## src/rtl/register_file_param.sv

```systemverilog
// Parametrised general-purpose register file with combinational read ports,
// optional hardwired zero register, optional write bypass and a handshaked dump port.
module register_file_param #(
    parameter int DATA_W   = 32,
    parameter int ADDR_W   = 3,
    parameter int ZERO_REG = 1,
    parameter int BYPASS   = 1
) (
    input  logic              clk,
    input  logic              rst_n,
    input  logic [ADDR_W-1:0] read_reg1,
    input  logic [ADDR_W-1:0] read_reg2,
    output logic [DATA_W-1:0] read_data1,
    output logic [DATA_W-1:0] read_data2,
    input  logic [ADDR_W-1:0] write_reg,
    input  logic [DATA_W-1:0] write_data,
    input  logic              reg_write,
    input  logic              dump_start,
    output logic              dump_valid,
    input  logic              dump_ready,
    output logic [ADDR_W-1:0] dump_addr,
    output logic [DATA_W-1:0] dump_data,
    output logic              dump_busy,
    output logic              dump_done,
    output logic [1:0]        dbg_state
);

    localparam int DEPTH = 1 << ADDR_W;
    localparam logic [ADDR_W-1:0] LAST_ADDR = ADDR_W'(DEPTH - 1);

    localparam logic [1:0] S_IDLE = 2'd0;
    localparam logic [1:0] S_SEND = 2'd1;
    localparam logic [1:0] S_DONE = 2'd2;

    logic [DATA_W-1:0] r_regs [DEPTH];
    logic [1:0]        r_state;
    logic [ADDR_W-1:0] r_ptr;
    logic [DATA_W-1:0] r_dump_data;
    logic              r_dump_valid;

    logic              w_wr_en;
    logic              w_hs;
    logic [ADDR_W-1:0] w_latch_addr;
    logic [DATA_W-1:0] w_latch_data;

    assign w_wr_en = reg_write && !((ZERO_REG != 0) && (write_reg == '0));
    assign w_hs    = r_dump_valid && dump_ready;

    // Value a register holds after the current edge; bypass_en selects whether
    // an in-flight write is visible before the edge.
    function automatic logic [DATA_W-1:0] f_read(input logic [ADDR_W-1:0] a,
                                                 input logic bypass_en);
        if ((ZERO_REG != 0) && (a == '0))
            return '0;
        if (bypass_en && w_wr_en && (write_reg == a))
            return write_data;
        return r_regs[a];
    endfunction

    always_comb begin
        read_data1 = f_read(read_reg1, BYPASS != 0);
        read_data2 = f_read(read_reg2, BYPASS != 0);
    end

    always_comb begin
        w_latch_addr = (r_state == S_IDLE) ? '0 : r_ptr + ADDR_W'(1);
        w_latch_data = f_read(w_latch_addr, 1'b1);
    end

    always_ff @(posedge clk or negedge rst_n) begin
        if (!rst_n) begin
            for (int i = 0; i < DEPTH; i++)
                r_regs[i] <= '0;
        end else if (w_wr_en) begin
            r_regs[write_reg] <= write_data;
        end
    end

    // Dump handshake: a beat (dump_addr/dump_data) is transferred on a rising
    // edge where dump_valid and dump_ready are both high; while dump_valid is
    // high and dump_ready low the beat is held unchanged.
    always_ff @(posedge clk or negedge rst_n) begin
        if (!rst_n) begin
            r_state      <= S_IDLE;
            r_ptr        <= '0;
            r_dump_data  <= '0;
            r_dump_valid <= 1'b0;
        end else begin
            case (r_state)
                S_IDLE: begin
                    if (dump_start) begin
                        r_state      <= S_SEND;
                        r_ptr        <= '0;
                        r_dump_data  <= w_latch_data;
                        r_dump_valid <= 1'b1;
                    end
                end
                S_SEND: begin
                    if (w_hs) begin
                        if (r_ptr == LAST_ADDR) begin
                            r_state      <= S_DONE;
                            r_dump_valid <= 1'b0;
                        end else begin
                            r_ptr       <= w_latch_addr;
                            r_dump_data <= w_latch_data;
                        end
                    end
                end
                S_DONE: begin
                    r_state <= S_IDLE;
                end
                default: begin
                    r_state      <= S_IDLE;
                    r_dump_valid <= 1'b0;
                end
            endcase
        end
    end

    assign dump_valid = r_dump_valid;
    assign dump_addr  = r_ptr;
    assign dump_data  = r_dump_data;
    assign dump_busy  = (r_state != S_IDLE);
    assign dump_done  = (r_state == S_DONE);
    assign dbg_state  = r_state;

endmodule

```

## config.mk

```make
export PLATFORM = ihp-sg13g2
export DESIGN_NAME = register_file_param
export DESIGN_NICKNAME = d
export VERILOG_FILES = /design/src/rtl/register_file_param.sv
export SDC_FILE = /design/constraint.sdc
export NUM_CORES = 1
export LEC_CHECK = 0
export BUFFER_PORTS_ARGS = -buffer_cell sg13g2_buf_4
export CORE_MARGIN = 22
export CORE_UTILIZATION = 45
export CTS_BUF_LIST = sg13g2_buf_8
export DETAILED_ROUTE_END_ITERATION = 12
export PLACE_DENSITY = 0.62
export SLEW_MARGIN = 20
export SYNTH_ARGS = -nofsm -noshare
export SYNTH_HDL_FRONTEND = slang
export SYNTH_SLANG_ARGS = --single-unit
```

## constraint.sdc

```tcl
create_clock -name clk -period 1.5 [get_ports clk]
set_input_delay 0.225 -clock clk [delete_from_list [all_inputs] [get_ports clk]]
set_output_delay 0.225 -clock clk [all_outputs]
set_load 0.1 [all_outputs]
```

==> results of run 1 <==
==> sequential cells by signal, indices dropped and copies added (netlist names) <==
name and flops:
dump_addr 3, dump_data 32, r_regs 224, dump_valid 1, dbg_state 2
==> worst min-delay path: stages <==
cell	delay [ns]
buf_4	0.07
nand2_1	0.04
o21ai_1	0.04
==> cell families after synthesis <==
| family | after synthesis |
|---|---|
| and+or+nand+nor | 731 |
| muxes | 185 |
| AOI/OAI and AO/OA | 639 |
| DFF | 262 |
| xor gates and xnor gates | 7 |
| buffers and inverters | 311 |
==> area by class of cell <==
cell class | instances | area [um2]
Fill cell | 3580 | 27900
Multi-Input combinational cell | 1562 | 16700
Sequential cell | 262 | 12900
Timing Repair Buffer | 617 | 9420
Clock buffer | 49 | 1160
Inverter | 77 | 457
Clock inverter | 1 | 7.26
==> metrics by stage <==
step | utilization | worst slack [ns] | instances
floorplan | - | -0.0392 | 2135
global placement | 0.540 | -0.361 | 2495
detailed placement | 0.541 | -0.367 | 2496
CTS | 0.582 | -0.0921 | 2557
global route | 0.592 | -0.117 | 2568
finish | 0.592 | -0.0605 | 2568
==> synth_stat cells, drive strengths merged <==
master	instances	area, um2
a21o	2	25.4
a21oi	140	1270
a221oi	1	14.5
a22oi	103	1120
and2	37	336
and3	1	12.7
and4	2	29.0
buf	234	2130
dfrbpq	262	12800
inv	77	434
mux2	185	3360
nand2	156	1140
nand2b	153	1390
nand3	3	27.2
nand3b	36	457
nand4	1	10.9
nor2	193	1400
nor2b	9	88.9
nor3	9	81.6
nor4	61	675
o21ai	393	3570
or2	68	617
or3	1	12.7
or4	1	14.5
xnor2	5	72.6
xor2	2	29.0
==> layout by cell type (no fill, tap or decap), types with 2 or more instances in the layout <==
cell type | synthesis | final
o21ai_1 | 393 | 393
inv_1 | 75 | 71
a21oi_2 | 0 | 66
xor2_1 | 2 | 2
nor3_1 | 9 | 6
buf_16 | 4 | 33
dfrbpq_1 | 262 | 246
nor2b_2 | 2 | 4
a22oi_1 | 103 | 103
nand3_1 | 3 | 3
inv_2 | 1 | 6
nor4_2 | 1 | 24
or2_1 | 68 | 67
buf_4 | 10 | 122
and2_1 | 37 | 35
buf_1 | 137 | 206
nand3b_1 | 36 | 36
nand2b_1 | 153 | 150
nor2_1 | 192 | 182
and4_1 | 2 | 2
nor3_2 | 0 | 3
dfrbpq_2 | 0 | 16
a21o_1 | 2 | 2
xnor2_1 | 5 | 5
nand2_1 | 155 | 97
mux2_1 | 185 | 185
buf_8 | 4 | 210
nor4_1 | 60 | 37
a21oi_1 | 140 | 74
nor2_2 | 1 | 11
nand2_2 | 1 | 59
nor2b_1 | 7 | 5
nand2b_2 | 0 | 3
and2_2 | 0 | 2
buf_2 | 79 | 95
==> how the worst max path moves through the flow <==
| stage | to | slack (ns) | cells past startpoint |
|---|---|---|---|
| 2_1_floorplan | dump_data[30]$_DFFE_PN0P_ | -0.04 | 12 |
| 3_3_place_gp | read_data1[12] | -0.36 | 11 |
| 3_5_place_dp | read_data1[12] | -0.37 | 11 |
| 4_1_cts | read_data2[21] | -0.09 | 11 |
| 5_1_grt | read_data1[16] | -0.12 | 12 |
| 6_report | read_data1[11] | -0.06 | 11 |
==> power by group through the flow <==
stage               clock network, mW  logic, mW  registers (mW)
floorplan                           0       7.23            13.9
CTS                              4.34       13.5            12.7
global route                     4.60       14.7            12.9
detailed placement                  0       13.0            12.8
global placement                    0       12.9            12.8
finish                           4.35       13.9            12.8
==> repair_timing <==
| item | 4_1_cts | 5_1_grt |
|---|---|---|
| pin swaps | 89 | 80 |
| cloned | 0 | 0 |
| setup buffers | 16 | 14 |
| endpoints found under the hold margin | 0 | 0 |
| setup endpoints to repair | 64 | 93 |
| gates resized for setup | 174 | 80 |
==> layer usage <==
layer / share of wire / GRT usage / vias to the layer above
Metal1: - / - / 8420
Metal2: 0.48 / 0.293 / 8386
Metal3: 0.46 / 0.206 / 752
Metal4: 0.057 / 0.00579 / 23
Metal5: 0.0035 / 0.000983 / -
==> impl_metrics.csv, run 1 <==
group,metric,value,unit
synthesis,ys_seq_area_frac,0.412,
critical_path,rr_endpoint,"dump_data[20]$_DFFE_PN0P_",
status,violations,"negative setup slack",
clocking,ctsRootBufferMaster,"buf_8",
synthesis,synth_compound_area_frac,0.192,
synthesis,syn_inst,2135,
synthesis,yosysWarningCount,1,
placed_design,dpl_cell_area,37000,um2
clocking,cts.sink_count,262,
power_and_ir_drop,seqPwrFrac,0.413,
critical_path,cp.arrival,1.34,ns
synthesis,yosys.cell_types.count,36,
global_routing,grt_pass1_vias,17300,
routing,vias_per_cell,6.85,
synthesis,synthMuxAreaShare,0.108,
timing,hold-worst-slack,0.103,ns
timing,finalSetupViolations,37,
timing,period_share,1.04,
critical_path,start_kind,"primary input",
layout,antennaDiodeCount,0,
synthesis,synthSimpleGateAreaFrac,0.202,
power_and_ir_drop,share_comb_of_total_power,0.447,
power_and_ir_drop,p_clk_frac,0.140,
critical_path,cp_num_buf_inv,5,
timing,fmax,641,MHz
routing,routedWlPerCell,35.8,um
clocking,cts-hold-fix-buffers,0,
routing,metal2_length,43800,um
status,outcome,"complete, but fails checks",
critical_path,worst-setup-path-type,"in2out",
layout,stdcell_area,40600,um2
timing,drv_fanout,0,
power_and_ir_drop,p_int,19.6,mW
power_and_ir_drop,p_sw,11.4,mW
routing,first_pass_iters,5,
critical_path,worstSetupEndpointType,"output port",
critical_path,path_delay_family,"buffers and inverters",
clocking,cts_tree,"done",
global_routing,grt_first_pass_wirelength,134000,um
synthesis,netlist_area,31100,um2
clocking,clockBufferDepth,3,
min_path,worstHoldStart,"write_data[3]",
timing,slew_violations,0,
critical_path,slowest_stage,"nand3b_1",
synthesis,synth-xor-area-share,0.00326,
global_routing,grt_max_degree,9,
min_path,min_to,"r_regs[163]$_DFFE_PN0P_",
power_and_ir_drop,p_leak,2100,nW
die,taps,0,
critical_path,cp.required,1.27,ns
timing,grt_setup_unrepaired,"yes",
routing,ant_nets,0,
power_and_ir_drop,fin_total_pwr,31.0,mW
routing,vias,17600,
placed_design,dp_hpwl,70300,um
synthesis,synth_nets,2181,
routing,wl_metal3,42500,um
routing,drc,0,
timing,setup_ws,-0.0605,ns
timing,hold_viol,0,
die,initial_utilization,0.455,
routing,metal4RoutedLength,5250,um
clocking,path_clk_slew,0.03,ns
critical_path,reg2reg_slack,0.08,ns
global_routing,antenna_found_initial,0,
timing,clock_skew,0.0180,ns
critical_path,crit_chain,"buf_16, xnor2_1, and2_1, a22oi_1, nor3_2, buf_8, buf_16, buf_1, nand3b_1, a21oi_2, buf_8",
global_routing,overflow,0,
layout,area_growth_syn_to_layout,30.2,%
timing,final.setup.tns,-0.774,ns
placed_design,gp_congestion,0.529,
critical_path,worstRegToRegCells,10,
layout,layout-drive-gt1-share,0.255,
die,io-pin-count,150,
die,num_rows,69,
critical_path,crit_path_start,"read_reg1[2]",
timing,worst_slew_pin_slew,0.313,ns
die,die_h,307,um
clocking,numCtsBuffers,42,
min_path,hold_class,"in2reg",
die,die-area,94300,um2
flow_run,maxCapViolations,0,
synthesis,avgSynthCellArea,14.6,um2
power_and_ir_drop,ir_drop,34400,uV
die,die_w,307,um
critical_path,reg2reg_from,"dbg_state[0]$_DFFE_PN0P_",
clocking,cts-htree-levels,3,
critical_path,max_stage_delay,0.22,ns
die,coreArea,68500,um2
placed_design,port_buffers,149,
min_path,hold_depth,3,
power_and_ir_drop,powerDensity,764,nW/um2
clocking,clock_latency,0.30,ns
timing,slew_headroom,0.875,
routing,drt_iter0_markers,1190,
critical_path,crit_fanout,5,
routing,routed_wl,91900,um
synthesis,synth_comb_area_leader,"simple AND/OR/NAND/NOR gates",
power_and_ir_drop,sw_frac_of_total,0.366,
global_routing,grtUsageTotal,0.124,
layout,nets,2608,
timing,layout_min_cycle_time,1.56,ns
synthesis,ys_ff_latch,262,
No activity file was read; power rests on OpenSTA's default activity.
==> run 2, diff against run 1 <==
--- a/config.mk
+++ b/config.mk
@@ -5,7 +5,7 @@
 export SDC_FILE = /design/constraint.sdc
 export NUM_CORES = 1
 export LEC_CHECK = 0
-export BUFFER_PORTS_ARGS = -buffer_cell sg13g2_buf_4
+export BUFFER_PORTS_ARGS = -buffer_cell sg13g2_buf_2
 export CORE_MARGIN = 22
 export CORE_UTILIZATION = 45
 export CTS_BUF_LIST = sg13g2_buf_8
==> run 2 against run 1 <==
Effect of this change: total power increased by 1.4%; design area increased by 3.7%; critical path depth unchanged; the flow still finishes with violations (negative setup slack); sequential share of layout area decreased by 1.1 points; global-route usage about the same; core utilization increased by 2.2 points; via count increased by 1.4%; highest routed layer unchanged; wire length about the same.
==> impl_metrics.csv, run 2 (same netlist as run 1, synthesis figures left out) <==
group,metric,value,unit
die,die_w,307,um
layout,final_cell_mix,"o21ai_1, dfrbpq_1, buf_1",
critical_path,start_kind,"primary input",
clocking,path_clk_slew,0.04,ns
die,taps,0,
timing,drv_fanout,0,
timing,fmax,630,MHz
routing,vias_per_cell,6.93,
global_routing,grtUsageTotal,0.124,
power_and_ir_drop,seqPwrFrac,0.407,
routing,drc,0,
critical_path,cp.arrival,1.36,ns
die,num_rows,69,
timing,finalSetupViolations,61,
timing,period_share,1.06,
critical_path,reg2reg_from,"dump_addr[2]$_DFFE_PN0P_",
critical_path,worst-setup-path-type,"in2out",
placed_design,place_inst,2499,
die,initial_utilization,0.455,
clocking,clockBufferDepth,3,
die,die_h,307,um
timing,slew_headroom,0.871,
layout,regMostFlops,"r_regs",
power_and_ir_drop,powerDensity,747,nW/um2
status,violations,"negative setup slack",
power_and_ir_drop,p_leak,2050,nW
routing,metal2_length,44200,um
layout,layout-drive-gt1-share,0.262,
timing,slew_violations,0,
power_and_ir_drop,p_clk_frac,0.138,
power_and_ir_drop,share_comb_of_total_power,0.456,
critical_path,worstSetupEndpointType,"output port",
global_routing,overflow,0,
placed_design,port_buffers,149,
global_routing,antenna_found_initial,0,
layout,largest_register_ffs,224,
flow_run,maxCapViolations,0,
routing,ant_nets,0,
timing,layout_min_cycle_time,1.59,ns
critical_path,reg2reg_slack,0.06,ns
layout,layout_commonest_cell,"o21ai_1",
power_and_ir_drop,ir_drop,26200,uV
clocking,cts_tree,"done",
clocking,cts.sink_count,262,
critical_path,crit_chain,"buf_16, nand2b_1, o21ai_1, a22oi_1, nor3_2, buf_2, buf_16, buf_16, nand2_2, a21oi_2, buf_16",
status,outcome,"complete, but fails checks",
critical_path,cp_common_cell,"buf_16",
layout,layoutNonFillerInstCount,2572,
clocking,numCtsBuffers,42,
min_path,hold_class,"in2async",
routing,vias,17800,
critical_path,crit_fanout,8,
timing,clock_skew,0.0126,ns
die,die-area,94300,um2
placed_design,dp_hpwl,71600,um
timing,worst_slew_pin_slew,0.324,ns
layout,fillerInstances,3476,
timing,setup_ws,-0.0865,ns
clocking,ctsRootBufferMaster,"buf_8",
power_and_ir_drop,sw_frac_of_total,0.365,
critical_path,crit_path_start,"write_reg[2]",
timing,hold_viol,0,
power_and_ir_drop,p_sw,11.5,mW
placed_design,pre_cts_slack,-0.226,ns
global_routing,grt_pass1_vias,17400,
critical_path,max_stage_delay,0.18,ns
critical_path,path_delay_family,"buffers and inverters",
timing,grt_setup_unrepaired,"yes",
global_routing,grt_first_pass_wirelength,136000,um
routing,routedWlPerCell,35.7,um
critical_path,slowest_stage,"nor3_2",
clocking,clock_latency,0.29,ns
routing,routed_wl,91800,um
power_and_ir_drop,p_int,19.9,mW
global_routing,grt_max_degree,9,
placed_design,gp_congestion,0.526,
die,coreArea,68500,um2
routing,wl_metal3,41700,um
critical_path,cp.required,1.27,ns
layout,nets,2612,
layout,finalCoreUtilization,0.614,
clocking,cts-htree-levels,3,
layout,antennaDiodeCount,0,
layout,area_growth_syn_to_layout,35.0,%
die,io-pin-count,150,
routing,drt_iter0_markers,1114,
routing,metal4RoutedLength,5830,um
critical_path,cp_num_buf_inv,5,
routing,first_pass_iters,5,
run 2: cell types whose count changed in the layout (fill, tap and decap cells not counted), sizes merged:
cell  previous run  this run
buf            666       670
run 2: power by group through the flow:
| stage | clock [mW] | combinational [mW] | sequential (mW) |
|---|---|---|---|
| final | 4.33 | 14.3 | 12.8 |
| after global routing | 4.58 | 15.2 | 12.9 |
| after CTS | 4.31 | 13.9 | 12.7 |
| after detailed placement | 0 | 13.7 | 12.8 |
| after global placement | 0 | 13.5 | 12.8 |
| after floorplan | 0 | 7.23 | 13.9 |
run 2: path summary, 6_finish.rpt:
check,end,cells past startpoint
max,read_data2[1],11
min,dump_valid$_DFFE_PN0P_,1
max reg2reg,dump_data[11]$_DFFE_PN0P_,5
min reg2reg,dump_data[30]$_DFFE_PN0P_,2
max in group asynchronous,dump_data[13]$_DFFE_PN0P_,4
min in group clk,dbg_state[0]$_DFFE_PN0P_,3
run 2: area by class of cell:
cell class | count | area [um2] | share of cell area
timing repair buffer | 621 | 10800 | 0.257
clock inverter | 1 | 7.26 | 0.000173
multi-input combinational | 1562 | 16800 | 0.399
sequential | 262 | 12900 | 0.306
inverter | 77 | 455 | 0.0108
clock buffer | 49 | 1160 | 0.0275
run 2: repair_timing:
action	4_1_cts	5_1_grt
setup endpoints to repair	65	94
gates resized for setup	153	55
pin swaps	106	63
setup buffers	7	18
hold buffers	0	0
run 2: worst reg2reg max path: stages, from the launching register on:
cell	delay, ns
dfrbpq_2	0.28
buf_1	0.27
buf_1	0.25
buf_1	0.24
o21ai_1	0.15
o21ai_1	0.12
run 2: per-layer routing:
metal	track usage	part of all wire
Metal5	0	0.00063
Metal4	0.00487	0.064
Metal3	0.202	0.45
Metal2	0.301	0.48
run 2: per-stage QoR:
| step | total power, mW | area (um2) | setup TNS [ns] | hold WS [ns] |
|---|---|---|---|---|
| 2_1_floorplan | 21.1 | 31900 | -2.68 | 0.299 |
| 3_5_place_dp | 26.5 | 38900 | -15.02 | 0.311 |
| 6_report | 31.4 | 42100 | -2.92 | 0.145 |
| 4_1_cts | 30.9 | 41400 | -2.14 | 0.119 |
| 5_1_grt | 32.6 | 42100 | -9.70 | 0.111 |
| 3_3_place_gp | 26.3 | 38900 | -11.98 | 0.309 |
==> run 3, diff against run 2 <==
==> constraint.sdc (replaced) <==
create_clock -name clk -period 1.76 [get_ports clk]
set_input_delay 0.264 -clock clk [delete_from_list [all_inputs] [get_ports clk]]
set_output_delay 0.264 -clock clk [all_outputs]
set_load 0.1 [all_outputs]
==> run 3 against run 2 <==
Effect of this change: combinational power fell by 20%; sequential share of layout area rose by 2.4 points; wire length fell by 0.29%; critical path depth did not move; register-to-register slack improved by 0.04 ns; sequential power fell by 16%; count of clock-buffer cells in the layout did not move; the run now ends clean.
==> impl_metrics.csv, run 3 (same netlist as run 1, synthesis figures left out) <==
group,metric,value,unit
status,outcome,"finished clean",
placed_design,pre_cts_slack,-0.165,ns
layout,area_growth_syn_to_layout,25.2,%
timing,slew_headroom,0.872,
clocking,cts.sink_count,262,
timing,setup_ws,0.0425,ns
clocking,clockBufferDepth,3,
timing,slew_violations,0,
layout,antennaDiodeCount,0,
routing,ant_nets,0,
critical_path,worst-setup-path-type,"in2out",
routing,routed_wl,91600,um
critical_path,cp.arrival,1.45,ns
timing,final.setup.tns,0,ns
critical_path,worstRegToRegCells,11,
power_and_ir_drop,fin_total_pwr,26.0,mW
routing,drc,0,
power_and_ir_drop,powerDensity,666,nW/um2
die,die_w,307,um
critical_path,slowest_stage,"nor4_1",
critical_path,reg2reg_from,"dump_addr[0]$_DFFE_PN0P_",
die,coreArea,68500,um2
routing,first_pass_iters,5,
timing,finalSetupViolations,0,
critical_path,worstSetupEndpointType,"output port",
routing,routedWlPerCell,36.4,um
power_and_ir_drop,p_leak,2180,nW
clocking,clock_latency,0.29,ns
global_routing,overflow,0,
layout,final_cell_mix,"o21ai_1, dfrbpq_1, buf_1",
global_routing,grt_first_pass_wirelength,134000,um
routing,vias,17700,
die,initial_utilization,0.455,
critical_path,start_kind,"primary input",
timing,layout_min_cycle_time,1.72,ns
global_routing,grt_pass1_vias,17100,
timing,clock_skew,0.00950,ns
layout,stdcell_area,39000,um2
min_path,min_to,"r_regs[162]$_DFFE_PN0P_",
routing,metal2_length,43000,um
die,die-area,94300,um2
routing,wl_metal3,42200,um
clocking,numCtsBuffers,42,
critical_path,cp_common_cell,"buf_8",
clocking,cts_tree,"done",
layout,layout-drive-gt1-share,0.196,
routing,metal4RoutedLength,6280,um
critical_path,crit_chain,"buf_4, buf_8, buf_8, buf_8, buf_8, nor2_1, nor4_1, o21ai_1, or2_1, a21oi_2, buf_16",
timing,worst_slew_pin_slew,0.321,ns
layout,nets,2554,
timing,fmax,582,MHz
critical_path,max_stage_delay,0.19,ns
die,die_h,307,um
die,io-pin-count,150,
layout,finalCoreUtilization,0.569,
timing,period_share,0.976,
clocking,cts-hold-fix-buffers,0,
clocking,path_clk_slew,0.03,ns
critical_path,crit_fanout,8,
clocking,cts-htree-levels,3,
timing,grt_setup_unrepaired,"yes",
placed_design,dpl_cell_area,37200,um2
clocking,ctsRootBufferMaster,"buf_8",
min_path,worstHoldStart,"write_data[2]",
power_and_ir_drop,ir_drop,15700,uV
placed_design,place_inst,2458,
timing,drv_fanout,0,
die,num_rows,69,
layout,layoutNonFillerInstCount,2515,
layout,fillerInstances,3627,
global_routing,antenna_found_initial,0,
critical_path,cp.required,1.50,ns
critical_path,reg2reg_slack,0.10,ns
placed_design,port_buffers,149,
min_path,hold_class,"in2reg",
placed_design,gp_congestion,0.529,
layout,regMostFlops,"r_regs",
die,taps,0,
min_path,hold_depth,3,
critical_path,crit_path_start,"read_reg1[2]",
global_routing,grt_max_degree,9,
global_routing,grtUsageTotal,0.123,
layout,layout_commonest_cell,"o21ai_1",
routing,drt_iter0_markers,1327,
critical_path,rr_endpoint,"dump_data[21]$_DFFE_PN0P_",
timing,hold_viol,0,
layout,largest_register_ffs,224,
flow_run,maxCapViolations,0,
routing,vias_per_cell,7.05,
timing,hold-worst-slack,0.168,ns
placed_design,dp_hpwl,70700,um
-- run 3: critical path, delay by kind of cell --
| family | cells | cell delay, ns |
|---|---|---|
| buffers and inverters | 6 | 0.55 |
| and+or+nand+nor | 3 | 0.37 |
| AOI/OAI and AO/OA | 2 | 0.27 |
-- run 3: where the power goes --
part           switching (mW)  total, mW  internal (mW)
Combinational            7.17       11.4           4.26
Sequential              0.856       10.8           9.98
Clock                    1.63       3.69           2.05
Total                    9.66       26.0           16.3
-- run 3: worst max-delay path by stage --
stage | slack (ns) | endpoint | cells past startpoint
finish | 0.04 | read_data1[14] | 11
global route | -0.01 | read_data2[22] | 11
CTS | -0.01 | read_data2[22] | 11
detailed placement | -0.16 | read_data2[15] | 11
global placement | -0.03 | read_data2[22] | 11
floorplan | 0.04 | dump_data[30]$_DFFE_PN0P_ | 11
-- run 3: timing repair --
action / CTS / global route
endpoints found under the hold margin: 0 / 0
pin swaps: 8 / 44
endpoints found under the setup margin: 36 / 89
gates resized for setup: 20 / 68
setup buffers: 0 / 6
-- run 3: cell type report --
cell class | count | area [um2] | share of cell area
Clock buffer | 49 | 1160 | 0.0296
Clock inverter | 2 | 10.9 | 0.000279
Multi-Input combinational cell | 1562 | 16300 | 0.418
Timing Repair Buffer | 563 | 8240 | 0.211
Sequential cell | 262 | 12800 | 0.329
Inverter | 77 | 434 | 0.0111
-- run 3: routing by layer --
metal | up-vias | share of wire | GRT usage
Metal2 | 8460 | 0.47 | 0.288
Metal5 | - | 0.0017 | 0
Metal4 | 23 | 0.069 | 0.00843
Metal1 | 8302 | - | -
Metal3 | 952 | 0.46 | 0.205
